--- src/rtl/ahb3lite_pkg.sv ---
`default_nettype none
// ============================================================================
// Module      : ahb3lite_pkg
// Description : Shared AHB3-Lite constants, hsize helper and APB bridge types.
// Revision    : 1.0 - initial release
// ============================================================================
package ahb3lite_pkg;

    localparam logic [1:0] HTRANS_IDLE   = 2'b00;
    localparam logic [1:0] HTRANS_BUSY   = 2'b01;
    localparam logic [1:0] HTRANS_NONSEQ = 2'b10;
    localparam logic [1:0] HTRANS_SEQ    = 2'b11;

    localparam logic [2:0] HSIZE_BYTE    = 3'b000;
    localparam logic [2:0] HSIZE_HWORD   = 3'b001;
    localparam logic [2:0] HSIZE_WORD    = 3'b010;
    localparam logic [2:0] HSIZE_DWORD   = 3'b011;
    localparam logic [2:0] HSIZE_4WLINE  = 3'b100;
    localparam logic [2:0] HSIZE_8WLINE  = 3'b101;
    localparam logic [2:0] HSIZE_512     = 3'b110;
    localparam logic [2:0] HSIZE_1024    = 3'b111;

    localparam int HPROT_DATA       = 0;
    localparam int HPROT_PRIVILEGED = 1;
    localparam int HPROT_BUFFERABLE = 2;
    localparam int HPROT_CACHEABLE  = 3;

    localparam logic HRESP_OKAY  = 1'b0;
    localparam logic HRESP_ERROR = 1'b1;

    localparam int PPROT_PRIVILEGED  = 0;
    localparam int PPROT_NONSECURE   = 1;
    localparam int PPROT_INSTRUCTION = 2;

    typedef enum logic [2:0] {
        BR_IDLE   = 3'd0,
        BR_LATCH  = 3'd1,
        BR_SETUP  = 3'd2,
        BR_ACCESS = 3'd3,
        BR_ERR1   = 3'd4,
        BR_ERR2   = 3'd5
    } bridge_state_t;

    function automatic int hsize_bytes(input logic [2:0] hsize);
        return 1 << hsize;
    endfunction

endpackage
`default_nettype wire

--- src/rtl/ahb3lite_apb_lane.sv ---
`default_nettype none
// ============================================================================
// Module      : ahb3lite_apb_lane
// Description : Byte-lane steering between the AHB data bus and one APB beat.
// Revision    : 1.0 - initial release
// ============================================================================
module ahb3lite_apb_lane
    import ahb3lite_pkg::*;
#(
    parameter int HDATA_SIZE = 32,
    parameter int PDATA_SIZE = 8,
    parameter int LAW        = (HDATA_SIZE > 8) ? $clog2(HDATA_SIZE / 8) : 1,
    parameter int OFFW       = (PDATA_SIZE > 8) ? $clog2(PDATA_SIZE / 8) : 1
)(
    input  logic [LAW-1:0]          beat_addr,
    input  logic [OFFW-1:0]         byte_off,
    input  logic [2:0]              size,
    input  logic                    write,
    input  logic [HDATA_SIZE-1:0]   hwdata,
    input  logic [PDATA_SIZE-1:0]   prdata,
    input  logic [HDATA_SIZE-1:0]   hrdata_cur,
    output logic [PDATA_SIZE-1:0]   pwdata,
    output logic [PDATA_SIZE/8-1:0] pstrb,
    output logic [HDATA_SIZE-1:0]   hrdata_next
);

    localparam int PB    = PDATA_SIZE / 8;
    localparam int HB    = HDATA_SIZE / 8;
    localparam int NLANE = HB / PB;
    localparam int PBL   = $clog2(PB);
    localparam int HBL   = $clog2(HB);
    localparam int SW    = (NLANE > 1) ? $clog2(NLANE) : 1;

    logic [SW-1:0] w_sel;
    int            w_tb;
    logic          w_unused_ok;

    generate
        if (NLANE > 1) begin : g_multi
            assign w_sel = beat_addr[HBL-1:PBL];
        end else begin : g_single
            assign w_sel = '0;
        end
    endgenerate

    always_comb begin
        pwdata      = '0;
        hrdata_next = hrdata_cur;
        for (int l = 0; l < NLANE; l++) begin
            if (w_sel == SW'(l)) begin
                pwdata = write ? hwdata[l*PDATA_SIZE +: PDATA_SIZE] : '0;
                hrdata_next[l*PDATA_SIZE +: PDATA_SIZE] = prdata;
            end
        end
    end

    // Sub-lane transfers strobe only their own bytes; wider ones fill the lane.
    always_comb begin
        w_tb  = hsize_bytes(size);
        pstrb = '0;
        for (int i = 0; i < PB; i++) begin
            if (write) begin
                if (w_tb >= PB) pstrb[i] = 1'b1;
                else            pstrb[i] = (i >= int'(byte_off)) && (i < int'(byte_off) + w_tb);
            end
        end
    end

    assign w_unused_ok = &{1'b0, beat_addr};

endmodule
`default_nettype wire

--- src/rtl/ahb3lite_apb_bridge.sv ---
`default_nettype none
// ============================================================================
// Module      : ahb3lite_apb_bridge
// Description : AHB3-Lite slave to APB4 master bridge with width conversion.
// Revision    : 1.0 - initial release
// ============================================================================
module ahb3lite_apb_bridge
    import ahb3lite_pkg::*;
#(
    parameter int HADDR_SIZE = 32,
    parameter int HDATA_SIZE = 32,
    parameter int PADDR_SIZE = 10,
    parameter int PDATA_SIZE = 8
)(
    input  logic                    HCLK,
    input  logic                    HRESETn,
    input  logic                    HSEL,
    input  logic [HADDR_SIZE-1:0]   HADDR,
    input  logic [HDATA_SIZE-1:0]   HWDATA,
    output logic [HDATA_SIZE-1:0]   HRDATA,
    input  logic                    HWRITE,
    input  logic [2:0]              HSIZE,
    input  logic [2:0]              HBURST,
    input  logic [3:0]              HPROT,
    input  logic [1:0]              HTRANS,
    input  logic                    HMASTLOCK,
    input  logic                    HREADY,
    output logic                    HREADYOUT,
    output logic                    HRESP,
    output logic                    PSEL,
    output logic                    PENABLE,
    output logic [2:0]              PPROT,
    output logic [PADDR_SIZE-1:0]   PADDR,
    output logic                    PWRITE,
    output logic [PDATA_SIZE/8-1:0] PSTRB,
    output logic [PDATA_SIZE-1:0]   PWDATA,
    input  logic [PDATA_SIZE-1:0]   PRDATA,
    input  logic                    PREADY,
    input  logic                    PSLVERR
);

    localparam int PB   = PDATA_SIZE / 8;
    localparam int HB   = HDATA_SIZE / 8;
    localparam int PBL  = $clog2(PB);
    localparam int HBL  = $clog2(HB);
    localparam int BW   = HBL - PBL + 1;
    localparam int LAW  = (HBL > 0) ? HBL : 1;
    localparam int OFFW = (PBL > 0) ? PBL : 1;

    bridge_state_t           r_state;
    logic [HADDR_SIZE-1:0]   r_addr;
    logic [2:0]              r_size;
    logic                    r_write;
    logic [3:0]              r_prot;
    logic [HDATA_SIZE-1:0]   r_hwdata;
    logic [BW-1:0]           r_beat;

    logic                    w_accept;
    logic                    w_illegal;
    logic [BW-1:0]           w_last_beat;
    logic                    w_is_last;
    logic [BW-1:0]           w_next_beat;
    logic [HADDR_SIZE-1:0]   w_base;
    logic [HADDR_SIZE-1:0]   w_next_addr;
    logic [HADDR_SIZE-1:0]   w_cur_addr;
    logic [HADDR_SIZE-1:0]   w_lane_addr;
    logic [HDATA_SIZE-1:0]   w_wsrc;
    logic [PDATA_SIZE-1:0]   w_pwdata;
    logic [PDATA_SIZE/8-1:0] w_pstrb;
    logic [HDATA_SIZE-1:0]   w_hrdata_next;
    logic [2:0]              w_pprot;
    logic                    w_unused_ok;

    assign w_accept  = HSEL && HREADY && ((HTRANS == HTRANS_NONSEQ) || (HTRANS == HTRANS_SEQ));
    assign w_illegal = (r_size > 3'(HBL));

    always_comb begin
        w_last_beat = '0;
        if (r_size > 3'(PBL)) w_last_beat = BW'((1 << (r_size - 3'(PBL))) - 1);
    end

    assign w_is_last   = (r_beat == w_last_beat);
    assign w_next_beat = (r_state == BR_ACCESS) ? r_beat + BW'(1) : '0;
    assign w_base      = r_addr & ~HADDR_SIZE'(PB - 1);
    assign w_next_addr = w_base + (HADDR_SIZE'(w_next_beat) << PBL);
    assign w_cur_addr  = w_base + (HADDR_SIZE'(r_beat) << PBL);

    // One lane instance serves both directions: a completing read beat needs
    // its own lane, a write needs the lane of the beat being set up next.
    assign w_lane_addr = ((r_state == BR_ACCESS) && !r_write) ? w_cur_addr : w_next_addr;
    assign w_wsrc      = (r_state == BR_LATCH) ? HWDATA : r_hwdata;

    always_comb begin
        w_pprot                    = '0;
        w_pprot[PPROT_PRIVILEGED]  = r_prot[HPROT_PRIVILEGED];
        w_pprot[PPROT_INSTRUCTION] = ~r_prot[HPROT_DATA];
    end

    ahb3lite_apb_lane #(
        .HDATA_SIZE (HDATA_SIZE),
        .PDATA_SIZE (PDATA_SIZE),
        .LAW        (LAW),
        .OFFW       (OFFW)
    ) u_lane (
        .beat_addr   (w_lane_addr[LAW-1:0]),
        .byte_off    (r_addr[OFFW-1:0]),
        .size        (r_size),
        .write       (r_write),
        .hwdata      (w_wsrc),
        .prdata      (PRDATA),
        .hrdata_cur  (HRDATA),
        .pwdata      (w_pwdata),
        .pstrb       (w_pstrb),
        .hrdata_next (w_hrdata_next)
    );

    always_ff @(posedge HCLK or negedge HRESETn) begin
        if (!HRESETn) begin
            r_state   <= BR_IDLE;
            HREADYOUT <= 1'b1;
            HRESP     <= HRESP_OKAY;
            HRDATA    <= '0;
            PSEL      <= 1'b0;
            PENABLE   <= 1'b0;
            PADDR     <= '0;
            PWDATA    <= '0;
            PSTRB     <= '0;
            PWRITE    <= 1'b0;
            PPROT     <= '0;
            r_addr    <= '0;
            r_size    <= '0;
            r_write   <= 1'b0;
            r_prot    <= '0;
            r_hwdata  <= '0;
            r_beat    <= '0;
        end else begin
            case (r_state)
                BR_IDLE: begin
                    HREADYOUT <= 1'b1;
                    HRESP     <= HRESP_OKAY;
                    if (w_accept) begin
                        r_addr    <= HADDR;
                        r_size    <= HSIZE;
                        r_write   <= HWRITE;
                        r_prot    <= HPROT;
                        r_beat    <= '0;
                        HREADYOUT <= 1'b0;
                        r_state   <= BR_LATCH;
                    end
                end
                BR_LATCH: begin
                    r_hwdata <= HWDATA;
                    if (w_illegal) begin
                        HRESP   <= HRESP_ERROR;
                        r_state <= BR_ERR1;
                    end else begin
                        PADDR   <= w_next_addr[PADDR_SIZE-1:0];
                        PWDATA  <= w_pwdata;
                        PSTRB   <= w_pstrb;
                        PWRITE  <= r_write;
                        PPROT   <= w_pprot;
                        PSEL    <= 1'b1;
                        PENABLE <= 1'b0;
                        r_state <= BR_SETUP;
                    end
                end
                BR_SETUP: begin
                    PENABLE <= 1'b1;
                    r_state <= BR_ACCESS;
                end
                BR_ACCESS: begin
                    if (PREADY) begin
                        PENABLE <= 1'b0;
                        if (PSLVERR) begin
                            PSEL    <= 1'b0;
                            HRESP   <= HRESP_ERROR;
                            r_state <= BR_ERR1;
                        end else begin
                            if (!r_write) HRDATA <= w_hrdata_next;
                            if (w_is_last) begin
                                PSEL      <= 1'b0;
                                HREADYOUT <= 1'b1;
                                r_state   <= BR_IDLE;
                            end else begin
                                r_beat  <= w_next_beat;
                                PADDR   <= w_next_addr[PADDR_SIZE-1:0];
                                PWDATA  <= w_pwdata;
                                PSTRB   <= w_pstrb;
                                r_state <= BR_SETUP;
                            end
                        end
                    end
                end
                BR_ERR1: begin
                    HREADYOUT <= 1'b1;
                    HRESP     <= HRESP_ERROR;
                    r_state   <= BR_ERR2;
                end
                BR_ERR2: begin
                    HREADYOUT <= 1'b1;
                    HRESP     <= HRESP_OKAY;
                    r_state   <= BR_IDLE;
                end
                default: begin
                    PSEL      <= 1'b0;
                    PENABLE   <= 1'b0;
                    HREADYOUT <= 1'b1;
                    HRESP     <= HRESP_OKAY;
                    r_state   <= BR_IDLE;
                end
            endcase
        end
    end

    assign w_unused_ok = &{1'b0, HBURST, HMASTLOCK, r_prot, w_next_addr, w_cur_addr, w_lane_addr};

endmodule
`default_nettype wire

--- config.mk ---
export PLATFORM = asap7
export DESIGN_NAME = ahb3lite_apb_bridge
export DESIGN_NICKNAME = d
export VERILOG_FILES = /design/src/rtl/ahb3lite_pkg.sv /design/src/rtl/ahb3lite_apb_lane.sv /design/src/rtl/ahb3lite_apb_bridge.sv
export SDC_FILE = /design/constraint.sdc
export NUM_CORES = 1
export LEC_CHECK = 0
export ABC_CLOCK_PERIOD_IN_PS = 610
export BUFFER_PORTS_ARGS = -buffer_cell BUFx2_ASAP7_75t_R
export CAP_MARGIN = 25
export CORE_UTILIZATION = 27
export CORNER = TC
export CTS_CLUSTER_SIZE = 20
export DETAILED_ROUTE_END_ITERATION = 8
export PLACE_DENSITY = 0.45
export SYNTH_ARGS = -nofsm -noshare
export SYNTH_HDL_FRONTEND = slang
export SYNTH_SLANG_ARGS = --single-unit
--- constraint.sdc ---
# times in ps, capacitances in fF
create_clock -name HCLK -period 610 [get_ports HCLK]
set_clock_uncertainty 20 [all_clocks]
set_input_delay 91.5 -clock HCLK [delete_from_list [all_inputs] [get_ports HCLK]]
set_output_delay 91.5 -clock HCLK [all_outputs]
set_load 2 [all_outputs]
; Yosys cells after proc, flatten, opt, wreduce, memory -nomap -nowiden
; Index checks and enable logic that the tools add are counted.
[word_totals]
ff_bits = 112
latch_bits = 0
ram_bits = 0
rom_bits = 0
input_bits = 92
out_inout_bits = 59
wordCells = 142
memories = 0
[op_classes]
addsub = 5
mul = 0
n_div = 0
n_lt_le_gt_ge = 5
n_eq_ne = 20
shifts = 1
muxes = 57
n_bitwise = 8
reduce_logical = 26
[ops]
columns = op, n
row1 = two-way mux 8 bit, 12
row2 = two-way mux 10 bit, 4
row3 = adder 2 x 32 -> 32 bit, 1
row4 = "greater-or-equal comparator 32 x 2 -> 1 bit, second input constant", 1
row5 = "less-than comparator 1 x 32 -> 1 bit, first input constant", 1
row6 = two-way mux 32 bit, 1
row7 = "left shift 1 x 3 -> 32 bit, first input constant", 1
row8 = two-way mux 3 bit, 10
row9 = AND reduction 5 bit, 6
row10 = case mux 10 bit (2 select lines), 1
row11 = two-way mux 1 bit, 19
row12 = "inequality test 2 bit, second input constant", 8
row13 = case mux 8 bit (2 select lines), 1
row14 = case mux 3 bit (5 select lines), 1
row15 = AND reduction 4 bit, 3
row16 = adder 10 x 3 -> 10 bit, 1
row17 = "== test 2 bit, second input constant", 4
row18 = inverter 1 bit, 8
row19 = case mux 1 bit (4 select lines), 2
row20 = "== test 3 x 2 -> 1 bit, second input constant", 2
row21 = "== test 3 bit, second input constant", 2
row22 = case mux 1 bit (3 select lines), 2
row23 = case mux 3 bit (2 select lines), 1
row24 = AND reduction 2 bit, 3
row25 = 22 further kinds, 27

; Longest topological paths before layout
; Gate-level depths: netlist (run 1).
[depth]
ltp_word = 13
mapped_depth = 12
ltp_nobuf = 8

; Modules after synthesis
; From an unflattened synthesis (run 1), not the netlist that was laid out.
[hier_totals]
cells_unflattened = 648
hier_area_um2 = 89.900
[modules_own_cells]
columns = module, instances, cells_each, area_per_inst_um2, seq_area_each_um2
row1 = ahb3lite_apb_bridge, 1, 526, 78.645, 42.457
row2 = ahb3lite_apb_lane, 1, 122, 11.256, 0.000

; Worst setup path before layout (run 1)
; No wires, ideal clock.
[synth_timing]
path_type = register -> register
startpoint = register r_state[1]
endpoint = register PWDATA[3]
setup_time_ps = 18.9
arrival_time_ps = 403.1
t_required_ps = 571.1
slack_ps = 168.0
stages_incl_launch_ff = 12
path_buffers = 3
period_less_slack_ps = 442.0
path_cell_list = DFFASRHQNx1 -> INVx1 -> AND3x1 -> BUFx3 -> AND3x1 -> FAx1 -> BUFx2 -> AO21x1 -> BUFx2 -> NAND2x1 -> OA211x2 -> OA33x2
[synth_between]
elab_chain_len = 13
word_cells_on_any_way = 30
cone_classes = add/sub: 1 / eq/ne: 9 / mux: 16 / reduce/logical: 4
[synth_lines]
columns = item, line
row1 = from (decl), ahb3lite_apb_bridge.sv:50  ; bridge_state_t r_state;
row2 = from (signal assigned), ahb3lite_apb_bridge.sv:119  ; r_state <= BR_IDLE;
row3 = from (signal assigned), ahb3lite_apb_bridge.sv:148  ; r_state <= BR_LATCH;
row4 = from (signal assigned), ahb3lite_apb_bridge.sv:155  ; r_state <= BR_ERR1;
row5 = == test 3 x 2 -> 1 bit, "ahb3lite_apb_bridge.sv:83, ahb3lite_apb_bridge.sv:90, ahb3lite_apb_bridge.sv:137"
row6 = two-way mux 3 bit, ahb3lite_apb_bridge.sv:83  ; assign w_next_beat = (r_state == BR_ACCESS) ? r_beat + BW'(1) : '0;
row7 = adder 10 x 3 -> 10 bit, ahb3lite_apb_bridge.sv:85  ; assign w_next_addr = w_base + (HADDR_SIZE'(w_next_beat) << PBL);
row8 = two-way mux 2 bit, ahb3lite_apb_bridge.sv:90  ; assign w_lane_addr = ((r_state == BR_ACCESS) && !r_write) ? w_cur_addr : w_next_addr;
row9 = logical NOT 2 bit, ahb3lite_apb_lane.sv:50  ; if (w_sel == SW'(l)) begin
row10 = two-way mux 8 bit (4 in a row), ahb3lite_apb_lane.sv:50
row11 = two-way mux 8 bit, ahb3lite_apb_bridge.sv:180  ; if (w_is_last) begin
row12 = two-way mux 8 bit, ahb3lite_apb_bridge.sv:174  ; if (PSLVERR) begin
row13 = two-way mux 8 bit, ahb3lite_apb_bridge.sv:172  ; if (PREADY) begin
row14 = case mux 8 bit (2 select lines), ahb3lite_apb_bridge.sv:137  ; case (r_state)
row15 = to (signal assigned), ahb3lite_apb_bridge.sv:158  ; PWDATA <= w_pwdata;
row16 = to (signal assigned), ahb3lite_apb_bridge.sv:187  ; PWDATA <= w_pwdata;
row17 = to (decl), ahb3lite_apb_bridge.sv:36  ; output logic [PDATA_SIZE-1:0] PWDATA,
; Several ways; a longest one is shown, not always the timed one. The select of a mux whose other input is x is not followed.
; A chain may end at the register's enable or synchronous reset.

; Final worst setup path (run 1)
; Ends and elaborated chain as after synthesis.

==> results of run 1 <==
==> worst max-delay path: stages (launching register included) <==
cell         delay, ps
DFFASRHQNx1         61
BUFx3               34
INVx1               30
AND3x1              70
AND3x1              39
FAx1                46
BUFx3               33
AO21x1              52
NAND2x1             45
OA211x2             36
OA33x2              25
==> synthesized netlist by cell type (2+ instances only) <==
cell / number / area (µm²)
AND2x2: 10 / 0.8748
OA211x2: 7 / 0.8165
OA21x2: 39 / 3.980
AND5x1: 4 / 0.4666
AO21x1: 75 / 6.561
DFFASRHQNx1: 112 / 42.46
XNOR2x1: 2 / 0.3499
OA22x2: 4 / 0.5832
AO32x1: 8 / 0.9331
OR3x1: 24 / 2.100
AO221x1: 5 / 0.7290
AO211x2: 2 / 0.4666
OAI21x1: 3 / 0.3499
AND4x1: 11 / 1.123
AOI21x1: 3 / 0.3499
INVx1: 88 / 3.849
BUFx6f: 4 / 0.5832
NOR2x1: 43 / 3.762
AO31x2: 4 / 0.9331
AND2x4: 3 / 0.4374
OR2x2: 4 / 0.3499
AND3x1: 47 / 4.112
BUFx2: 18 / 1.312
BUFx4f: 2 / 0.2333
XNOR2x2: 13 / 2.085
BUFx3: 11 / 0.9623
OR4x1: 6 / 0.6124
AO22x1: 3 / 0.3937
NAND2x1: 33 / 2.887
==> cell type report <==
class | instances | area share (%)
clock inverter | 6 | 0.6058
tie | 113 | 4.776
clock buffer | 10 | 1.085
tap | 130 | 3.663
inverter | 89 | 3.776
multi-input combinational | 362 | 35.67
timing repair buffer | 127 | 9.397
sequential | 112 | 41.03
==> metal layers <==
metal,vias up,wire length [µm],GRT usage [%]
M1,2314,-,-
M2,3536,956,16.22
M3,262,965,12.12
M4,71,113,1.462
M5,0,78,1.840
M6,0,0,0
M7,-,0,0
==> metrics by stage <==
stage / hold WS (ps) / std cells / worst slack [ps]
finish: 2.845 / 949 / 93.50
global route: 1.394 / 949 / 75.71
CTS: 13.02 / 948 / 100.3
detailed placement: 47.68 / 932 / 107.9
floorplan: 44.83 / 711 / 168.0
global placement: 47.37 / 932 / 106.6
==> registers in the layout, summed over array words and instances (netlist names) <==
register,cells
HRDATA,32
HREADYOUT,1
HRESP,1
PADDR,10
PENABLE,1
PPROT,2
PSEL,1
PSTRB,1
PWDATA,8
PWRITE,1
r_addr,10
r_beat,3
r_hwdata,32
r_prot,2
r_size,3
r_state,3
r_write,1
==> worst paths after layout <==
check,cells past startpoint,end
max in group asynchronous,2,r_hwdata[13]
min in group HCLK,2,r_addr[5]
setup reg to reg,10,PWDATA[3]
setup / recovery,10,PWDATA[3]
hold / removal,1,r_addr[6]
hold reg to reg,2,r_hwdata[26]
==> report_power, final <==
group	internal, W	leakage, nW	switching [W]
clock network	0.0000400	2.17	0.0000807
logic	0.000295	45.3	0.000329
registers	0.000341	19.7	0.0000567
==> cells by family (layout without fill, tap and decap cells) <==
logic type | after synthesis | in the layout | synth area share, %
xor+xnor | 17 | 17 | 3.204
buf+inv | 124 | 232 | 8.094
compound gates | 157 | 157 | 19.41
flops | 112 | 112 | 49.11
simple gates | 187 | 187 | 19.85
fa+ha+maj | 1 | 1 | 0.2361
other cells | 2 | 113 | 0.1012
==> out/summary.txt, run 1 <==
Slew HR: 45.92%
Register Area: 42.46 µm²
Total CTS buffers: 9
Reg2reg start: r_state[1]
1st-iter DRT viols: 159
CP max FO: 14
First-pass GRT wire length: 3137 µm
Clock Sinks: 112
FF+latch count, synth: 112
CTS tree: built
Most used DFF post-synth: DFFASRHQNx1
Drt wl/cell: 2.228 µm
Mean Syn Cell Area: 0.1441 µm²
Util after Layout: 33.09%
GRT overflow: 0
Dpl hpwl: 1563 µm
Post_cts resized: 0
Antenna Violating Nets Remaining: 0
Pin count of the biggest net entering global routing: 70
GR Util All Layers: 6.454%
Routability cong.: 0.5450
Residual DRC count: 0
Share of cells above drive strength 1: 28.82%
Later-pin clock latency in the skew report: 70 ps
ANT cells: 0
VDD IR max: 0.002135 V
Worst Tran Pin Value: 173.1 ps
Most frequent cells in the layout: 119 x BUFx2, 112 x DFFASRHQNx1, 112 x TIEHIx1, 88 x INVx1, 75 x AO21x1
Fin. Hold Viols: 0
Status: completed
FFs w/ async S/R, synth: 100.0%
Htree depth: 3
Cts hold-fix bufs: 0
Data arrival time at the worst-slack endpoint: 549 ps
Core Footprint: 312.7 µm²
CP startpoint kind: flip-flop
Router iterations before antenna repair: 3
Vias in the first global route: 5581
Cell Area, Synth: 86.46 µm²
Post-CTS setup buffers: 0
Leakage: 67.18 nW
Req. time, crit path: 642 ps
Syn-to-layout area delta: 19.70%
RSZ-0062 raised after global routing: no
Port bufs: 120
Max Cap Viol: 0
F_max: 1936 MHz
Die H: 19.89 µm
Core Rows: 65
Root buf cell: BUFx4
DP Area: 101.3 µm²
Pwr Total: 0.001143 W
Final instance area: 103.5 µm²
Reg2Reg Setup Slack: 94 ps
Crit path time final: 516.5 ps
Pwr/cell area: 11040 nW/µm²
Critical Path Source: r_state[1]
Die area: 395.8 µm²
Count of pins over their slew limit: 0
Total negative slack: 0 ps
Post-synth cell types: 41
Setup CP Type: reg -> reg
Clock buffer depth: 2
Routed vias: 6183
Effective utilization at floorplan: 27.65%
Setup crit end kind: flip-flop
Worst hold path class: in -> async
Commonest non-fill, non-tap cell in the layout: BUFx2
Ys Warns: 1
Vias/cell: 6.515
Clock-pin slew on the worst setup and hold paths: 35 ps
Cells after Synth: 600
Final setup fails: 0
Io pins: 151
Multi-input logic area: 36.92 µm²
Routed WL: 2114 µm
Nets: 907
Seq/Total Area, Yosys: 49.11%
Fill count: 1615
DIE WIDTH: 19.89 µm
Final Cycle Share: 84.67%
Power figures use the tool's default switching activity.
==> inputs of run 2 (changes only) <==
ABC_AREA = 1   (was default)
ABC_CLOCK_PERIOD_IN_PS = 440   (was 610)
PLACE_DENSITY = 0.47   (was 0.45)
clock period = 440 ps   (was 610 ps; I/O delays follow)
==> run 2 against run 1 <==
  * First-iteration DRC count shrank 6.3%
  * Routed wire length shrank 16%
  * Sequential power grew 33%
  * Critical endpoint is now HRDATA[30]
  * Power grew 29%
  * Critical path depth grew 3
  * Largest cell class unchanged
==> out/summary.txt, run 2 <==
Cell Area, Synth: 83.60 µm² (-3.3%)
First-pass GRT wire length: 2801 µm (-11%)
Most used DFF post-synth: DFFASRHQNx1
Router iterations before antenna repair: 3 (unchanged)
Routed vias: 5742 (-7.1%)
Later-pin clock latency in the skew report: 70 ps (about the same)
Io pins: 151 (unchanged)
Drt wl/cell: 1.738 µm (-22%)
CTS tree: built
Critical path depth in cells: 13 (+3)
Fin. Hold Viols: 0 (unchanged)
Path depth of the worst reg2reg path: 13 (+3)
Final setup fails: 0 (unchanged)
Pwr Total: 0.001475 W (+29%)
Mean Syn Cell Area: 0.1417 µm² (-1.7%)
Cell taking the most area after synthesis: DFFASRHQNx1
Leakage: 74.00 nW (+10%)
GRT overflow: 0 (unchanged)
DIE WIDTH: 19.60 µm (-1.5%)
Root buf cell: BUFx4
Htree depth: 3 (unchanged)
M4 WL post-DR: 90 µm (-20%)
Clock-pin slew on the worst setup and hold paths: 34 ps (-2 ps)
Total CTS buffers: 9 (unchanged)
Die H: 19.60 µm (-1.5%)
Multi-input logic area: 34.32 µm² (-7.0%)
Dpl hpwl: 1300 µm (-17%)
DP Cell Count: 942 (+1.1%)
Data arrival time at the worst-slack endpoint: 457 ps (-92 ps)
Cells after Synth: 590 (-1.7%)
Register Area: 42.46 µm² (unchanged)
Post-synth cell types: 32 (-22%)
Vias/cell: 5.629 (-14%)
DRT M2 WL: 790 µm (-17%)
Final Cycle Share: 96.18% (+12 points)
Setup slack at placement: -0.5318 ps (-108.5 ps)
Max Cap Viol: 0 (unchanged)
Crit path time final: 423.2 ps (-93.30 ps)
Core Footprint: 303.3 µm² (-3.0%)
Most frequent cells in the layout: 168 x BUFx2, 112 x DFFASRHQNx1, 112 x TIEHIx1, 94 x INVx1, 93 x AO21x1
Top cell type's share of synthesized area: 50.78% (+1.7 points)
Total negative slack: 0 ps (unchanged)
Share of cells above drive strength 1: 31.28% (+2.5 points)
Residual DRC count: 0 (unchanged)
Count of pins over their slew limit: 0 (unchanged)
Worst Tran Pin Value: 161.2 ps (-11.87 ps)
Die area: 384.0 µm² (-3.0%)
Final std cells w/o fill: 1020 (+7.5%)
Crit path buf inv count: 4 (+1)
Hold path depth: 3
Util after Layout: 35.44% (+2.3 points)
Effective utilization at floorplan: 27.57% (-0.078 points)
Critical Path, Cell by Cell: INVx3 -> NOR3x2 -> NAND3x1 -> INVx2 -> FAx1 -> AND2x2 -> NOR2x2 -> INVx4 -> NOR2x2 -> NAND2x2 -> BUFx6f -> NOR2x1 -> AO21x2
F_max: 2363 MHz (+22%)
Antenna Violating Nets Remaining: 0 (unchanged)
M3 WL: 805 µm (-17%)
Routability cong.: 0.5217 (-4.3%)
Most numerous cell on the critical path: NOR2x2
Nets: 980 (+8.0%)
Crit-path leading delay family: simple AND/OR/NAND/NOR gates
Clock Sinks: 112 (unchanged)
Commonest non-fill, non-tap cell in the layout: BUFx2
Fill count: 1560 (-3.4%)
Clock buffer depth: 2 (unchanged)
VDD IR max: 0.002848 V (+33%)
Routed WL: 1773 µm (-16%)
Syn-to-layout area delta: 28.55%
Req. time, crit path: 474 ps (-168 ps)
Status: completed
FF+latch count, synth: 112 (unchanged)
CP startpoint kind: flip-flop
Port bufs: 120 (unchanged)
GR Util All Layers: 5.752% (-0.70 points)
Pwr/cell area: 13720 nW/µm² (+24%)
Slew HR: 49.62% (+3.7 points)
Max incr delay on CP: 77 ps (+7 ps)
Slowest CP cell: DFFASRHQNx1
CP max FO: 11 (-3)
1st-iter DRT viols: 149 (-6.3%)
Ys Warns: 1 (unchanged)
Leading registers by flop count: HRDATA x32, r_hwdata x32
Setup CP Type: reg -> reg
ANT cells: 0 (unchanged)
Fin worst setup slack: 16.80 ps (-76.70 ps)
Seq/Total Area, Yosys: 50.78% (+1.7 points)
Worst hold path class: in -> reg
Leading post-synthesis cells by cell area: DFFASRHQNx1 51%, AO21x1 9.7%, NOR2x1 9.3%
Count leader, synth: DFFASRHQNx1
Vias in the first global route: 5466 (-2.1%)
Pin count of the biggest net entering global routing: 64 (-8.6%)
Most common library cells after synthesis: 112 x DFFASRHQNx1, 96 x INVx1, 93 x AO21x1, 89 x NOR2x1, 47 x NAND2x1
FFs w/ async S/R, synth: 100.0% (unchanged)
Setup crit end kind: flip-flop
Core Rows: 64 (-1.5%)
RSZ-0062 raised after global routing: no
## run 2: cell count changes after synthesis, moves of 9 or more
cell	delta
NOR2x1	+46
OR3x1	-14
AO21x1	+18
AND2x2	+9
NAND2x1	+14
OAI21x1	+11
OA21x2	-24
AND3x1	-35
AOI21x1	+15
AND4x1	-11
XNOR2x2	-11
## run 2: cells by family after synthesis
family | Yosys count | synth area share (%)
AO/OA/AOI/OAI | 147 | 16.99
other | 2 | 0.1046
flip-flops | 112 | 50.78
AND/OR/NAND/NOR | 193 | 21.63
adder cells (fa/ha/maj) | 1 | 0.2442
XOR/XNOR | 11 | 2.128
buffers and inverters | 124 | 8.127
## run 2: stage by stage
stage | instance area, µm² | hold slack (ps)
floorplan | 88.46 | 19.33
global placement | 100.4 | 37.04
detailed placement | 100.4 | 37.11
CTS | 106.4 | 2.996
global route | 107.5 | 0.9450
finish | 107.5 | 6.737
## run 2: per-layer routing
metal | GRT usage [%] | vias up | part of all wire [%]
M2 | 13.92 | 3147 | 45
M6 | 0 | 0 | 0
M4 | 1.471 | 83 | 5.1
M7 | 0 | - | 0
M1 | - | 2305 | -
M5 | 2.139 | 0 | 4.9
M3 | 10.75 | 207 | 45
## run 2: final timing paths
path                            start    endpoint  slack, ps
min reg2reg                  PADDR[4]    PADDR[4]         35
max reg2reg                r_state[2]  HRDATA[30]         17
max                        r_state[2]  HRDATA[30]         17
min in group asynchronous     HRESETn      PWRITE         14
min                          HSIZE[0]   r_size[0]          7
max in group asynchronous     HRESETn  HRDATA[25]        267
## run 2: final cells by class
| cell class | count | area share, % |
|---|---|---|
| well taps | 128 | 3.473 |
| multi-input cells | 352 | 31.94 |
| repair buffers | 199 | 14.26 |
| tie cells | 113 | 4.599 |
| clock inverters | 5 | 0.9225 |
| clock buffers | 11 | 1.112 |
| inverters | 100 | 4.192 |
| flip-flops and latches | 112 | 39.51 |
## run 2: timing repair
action                                 in CTS  in global routing
hold buffers                               48                  0
setup endpoints to repair                  11                 31
gates resized for setup                     0                  3
pin swaps                                   1                  4
setup buffers                               3                 11
endpoints found under the hold margin      65                  0
## run 2: where the power goes
part	internal [W]	total [W]	switching [W]
clock	0.0000575	0.000169	0.000112
sequential	0.000455	0.000529	0.0000744
combinational	0.000356	0.000776	0.000420
total	0.000869	0.00147	0.000606
## run 2: tightest hold or removal path: cells and delay by family
| family | cells | cell delay [ps] |
|---|---|---|
| compound gates | 1 | 19 |
| buf+inv | 2 | 32 |
==> inputs of run 3 (changes only) <==
ABC_CLOCK_PERIOD_IN_PS = default   (was 440)
CELL_PAD_IN_SITES_DETAIL_PLACEMENT = 0   (was default)
CELL_PAD_IN_SITES_GLOBAL_PLACEMENT = 1   (was default)
CTS_BUF_LIST = BUFx16f_ASAP7_75t_R   (was default)
PLACE_DENSITY = 0.56   (was 0.47)
==> run 3 against run 2 <==
  * Clock power rose by 60%
  * Worst hold slack improved by 5.9 ps
  * Critical path depth fell by 1
  * Via count fell by 2.2%
  * Sequential share of layout area rose by 1.1 points
  * Largest power group unchanged
  * Highest routed layer unchanged
==> out/summary.txt, run 3 (same netlist as run 2, synthesis figures left out) <==
Status: completed
Reg2Reg Setup Slack: 17 ps (about the same)
GRT overflow: 0 (unchanged)
Io pins: 151 (unchanged)
Residual DRC count: 0 (unchanged)
Drt wl/cell: 1.799 µm (+3.5%)
Syn-to-layout area delta: 24.96%
CP startpoint kind: flip-flop
Req. time, crit path: 462 ps (-12 ps)
Nets: 925 (-5.6%)
Dpl hpwl: 1311 µm (+0.89%)
Core Rows: 64 (unchanged)
VDD IR max: 0.003615 V (+27%)
Final Cycle Share: 96.09% (about the same)
Effective utilization at floorplan: 27.57% (unchanged)
Die H: 19.60 µm (unchanged)
Routability cong.: 0.5181 (-0.69%)
DP Cell Count: 946 (+0.42%)
Htree depth: 3 (unchanged)
F_max: 2365 MHz (about the same)
Leading registers by flop count: HRDATA x32, r_hwdata x32
Slew HR: 34.15% (-15 points)
Root buf cell: BUFx16f
Later-pin clock latency in the skew report: 50 ps (-20 ps)
Vias/cell: 5.822 (+3.4%)
Path depth of the worst reg2reg path: 12 (-1)
Final setup fails: 0 (unchanged)
Commonest non-fill, non-tap cell in the layout: BUFx2
Final instance area: 104.5 µm² (-2.8%)
Clock buffer depth: 2 (unchanged)
Final std cells w/o fill: 965 (-5.4%)
DP Area: 100.6 µm² (+0.29%)
Fill count: 1538 (-1.4%)
Reg2reg start: r_state[2]
Cts hold-fix bufs: 0 (-100%)
ANT cells: 0 (unchanged)
Routed WL: 1736 µm (-2.1%)
Port bufs: 120 (unchanged)
Count of pins over their slew limit: 0 (unchanged)
CP max FO: 16 (+5)
Worst Tran Pin Value: 210.7 ps (+49.53 ps)
CTS tree: built
Pin count of the biggest net entering global routing: 65 (+1.6%)
Most frequent cells in the layout: 119 x BUFx2, 112 x DFFASRHQNx1, 112 x TIEHIx1, 97 x INVx1, 93 x AO21x1
First-pass GRT wire length: 2732 µm (-2.5%)
RSZ-0062 raised after global routing: no
Antenna Violating Nets Remaining: 0 (unchanged)
Worst hold path class: in -> async
Router iterations before antenna repair: 3 (unchanged)
Data arrival time at the worst-slack endpoint: 445 ps (-12 ps)
Clock-pin slew on the worst setup and hold paths: 15 ps (-19 ps)
Share of cells above drive strength 1: 26.28% (-5.0 points)
Setup crit end kind: flip-flop
Die area: 384.0 µm² (unchanged)
Leakage: 72.34 nW (-2.2%)
Crit path time final: 422.8 ps (-0.4025 ps)
Clock Sinks: 112 (unchanged)
1st-iter DRT viols: 129 (-13%)
DIE WIDTH: 19.60 µm (unchanged)
GR Util All Layers: 5.606% (-0.15 points)
Vias in the first global route: 5142 (-5.9%)
Pwr/cell area: 14930 nW/µm² (+8.8%)
Routed vias: 5618 (-2.2%)
Fin. Hold Viols: 0 (unchanged)
Setup CP Type: reg -> reg
Core Footprint: 303.3 µm² (unchanged)
Total CTS buffers: 9 (unchanged)
Reg-to-reg endpoint: HRDATA[30]
Max Cap Viol: 0 (unchanged)
==> run 3: cell count changes in the layout (fill, tap and decap cells not counted), moves of 2 or more <==
cell,before,now
BUFx2,168,119
INVx1,94,97
BUFx3,27,21
BUFx4,9,0
BUFx6f,4,2
BUFx16f,0,9
==> run 3: how the worst max path moves through the flow <==
| stage | start | end | slack [ps] | cells past startpoint |
|---|---|---|---|---|
| after floorplan | r_state[1] | HRDATA[29] | 1 | 12 |
| after global placement | r_state[2] | HRDATA[22] | 3 | 12 |
| after detailed placement | r_state[2] | HRDATA[22] | -0.6 | 12 |
| after CTS | r_state[2] | HRDATA[22] | 4 | 12 |
| after global routing | r_state[2] | HRDATA[30] | 0.04 | 12 |
| final | r_state[2] | HRDATA[30] | 17 | 12 |
==> run 3: cell type report <==
cell class / instances / area (µm²) / area share, %
repair buffers: 144 / 11.12 / 10.65
multi-input cells: 352 / 34.26 / 32.80
clock inverters: 7 / 0.5832 / 0.5583
inverters: 100 / 4.476 / 4.285
clock buffers: 9 / 2.887 / 2.763
well taps: 128 / 3.732 / 3.573
flip-flops and latches: 112 / 42.46 / 40.64
tie cells: 113 / 4.943 / 4.731
==> run 3: where the power goes <==
group / internal, W / leakage [nW] / switching [W] / total [W]
logic: 0.000344 / 47.9 / 0.000413 / 0.000757
registers: 0.000459 / 19.2 / 0.0000737 / 0.000533
clock network: 0.000148 / 5.27 / 0.000122 / 0.000270
==> run 3: what timing repair did <==
action	in CTS	in global routing
setup endpoints to repair	13	30
setup buffers	1	2
gates resized for setup	0	1
pin swaps	1	2
endpoints found under the hold margin	0	0
==> run 3: stage by stage <==
stage | total power [W] | hold slack [ps] | TNS (ps) | utilization, % | worst slack (ps)
5_1_grt | 0.001629 | 12.20 | 0 | 34.45 | 0.04058
2_1_floorplan | 0.001145 | 19.33 | 0 | - | 1.298
6_report | 0.001560 | 12.59 | 0 | 34.45 | 17.20
4_1_cts | 0.001576 | 13.84 | 0 | 34.36 | 3.938
3_5_place_dp | 0.001299 | 37.07 | -0.6456 | 33.19 | -0.6456
3_3_place_gp | 0.001300 | 37.04 | 0 | 33.19 | 3.297
==> run 3: routing by layer <==
| layer | vias up | routed length [µm] | GRT usage [%] |
|---|---|---|---|
| M5 | 0 | 73 | 1.874 |
| M1 | 2193 | - | - |
| M2 | 3129 | 784 | 13.78 |
| M6 | 0 | 0 | 0 |
| M4 | 72 | 119 | 1.846 |
| M3 | 224 | 759 | 10.15 |
| M7 | - | 0 | 0 |
==> run 3: critical path, stage by stage, from the launching register on <==
cell	delay (ps)
DFFASRHQNx1	68
INVx3	19
NOR3x2	23
NAND3x1	23
INVx1	15
FAx1	49
AND2x2	30
NOR2x2	24
INVx4	23
NOR2x2	18
NAND2x2	42
NOR2x1	21
AO21x2	28
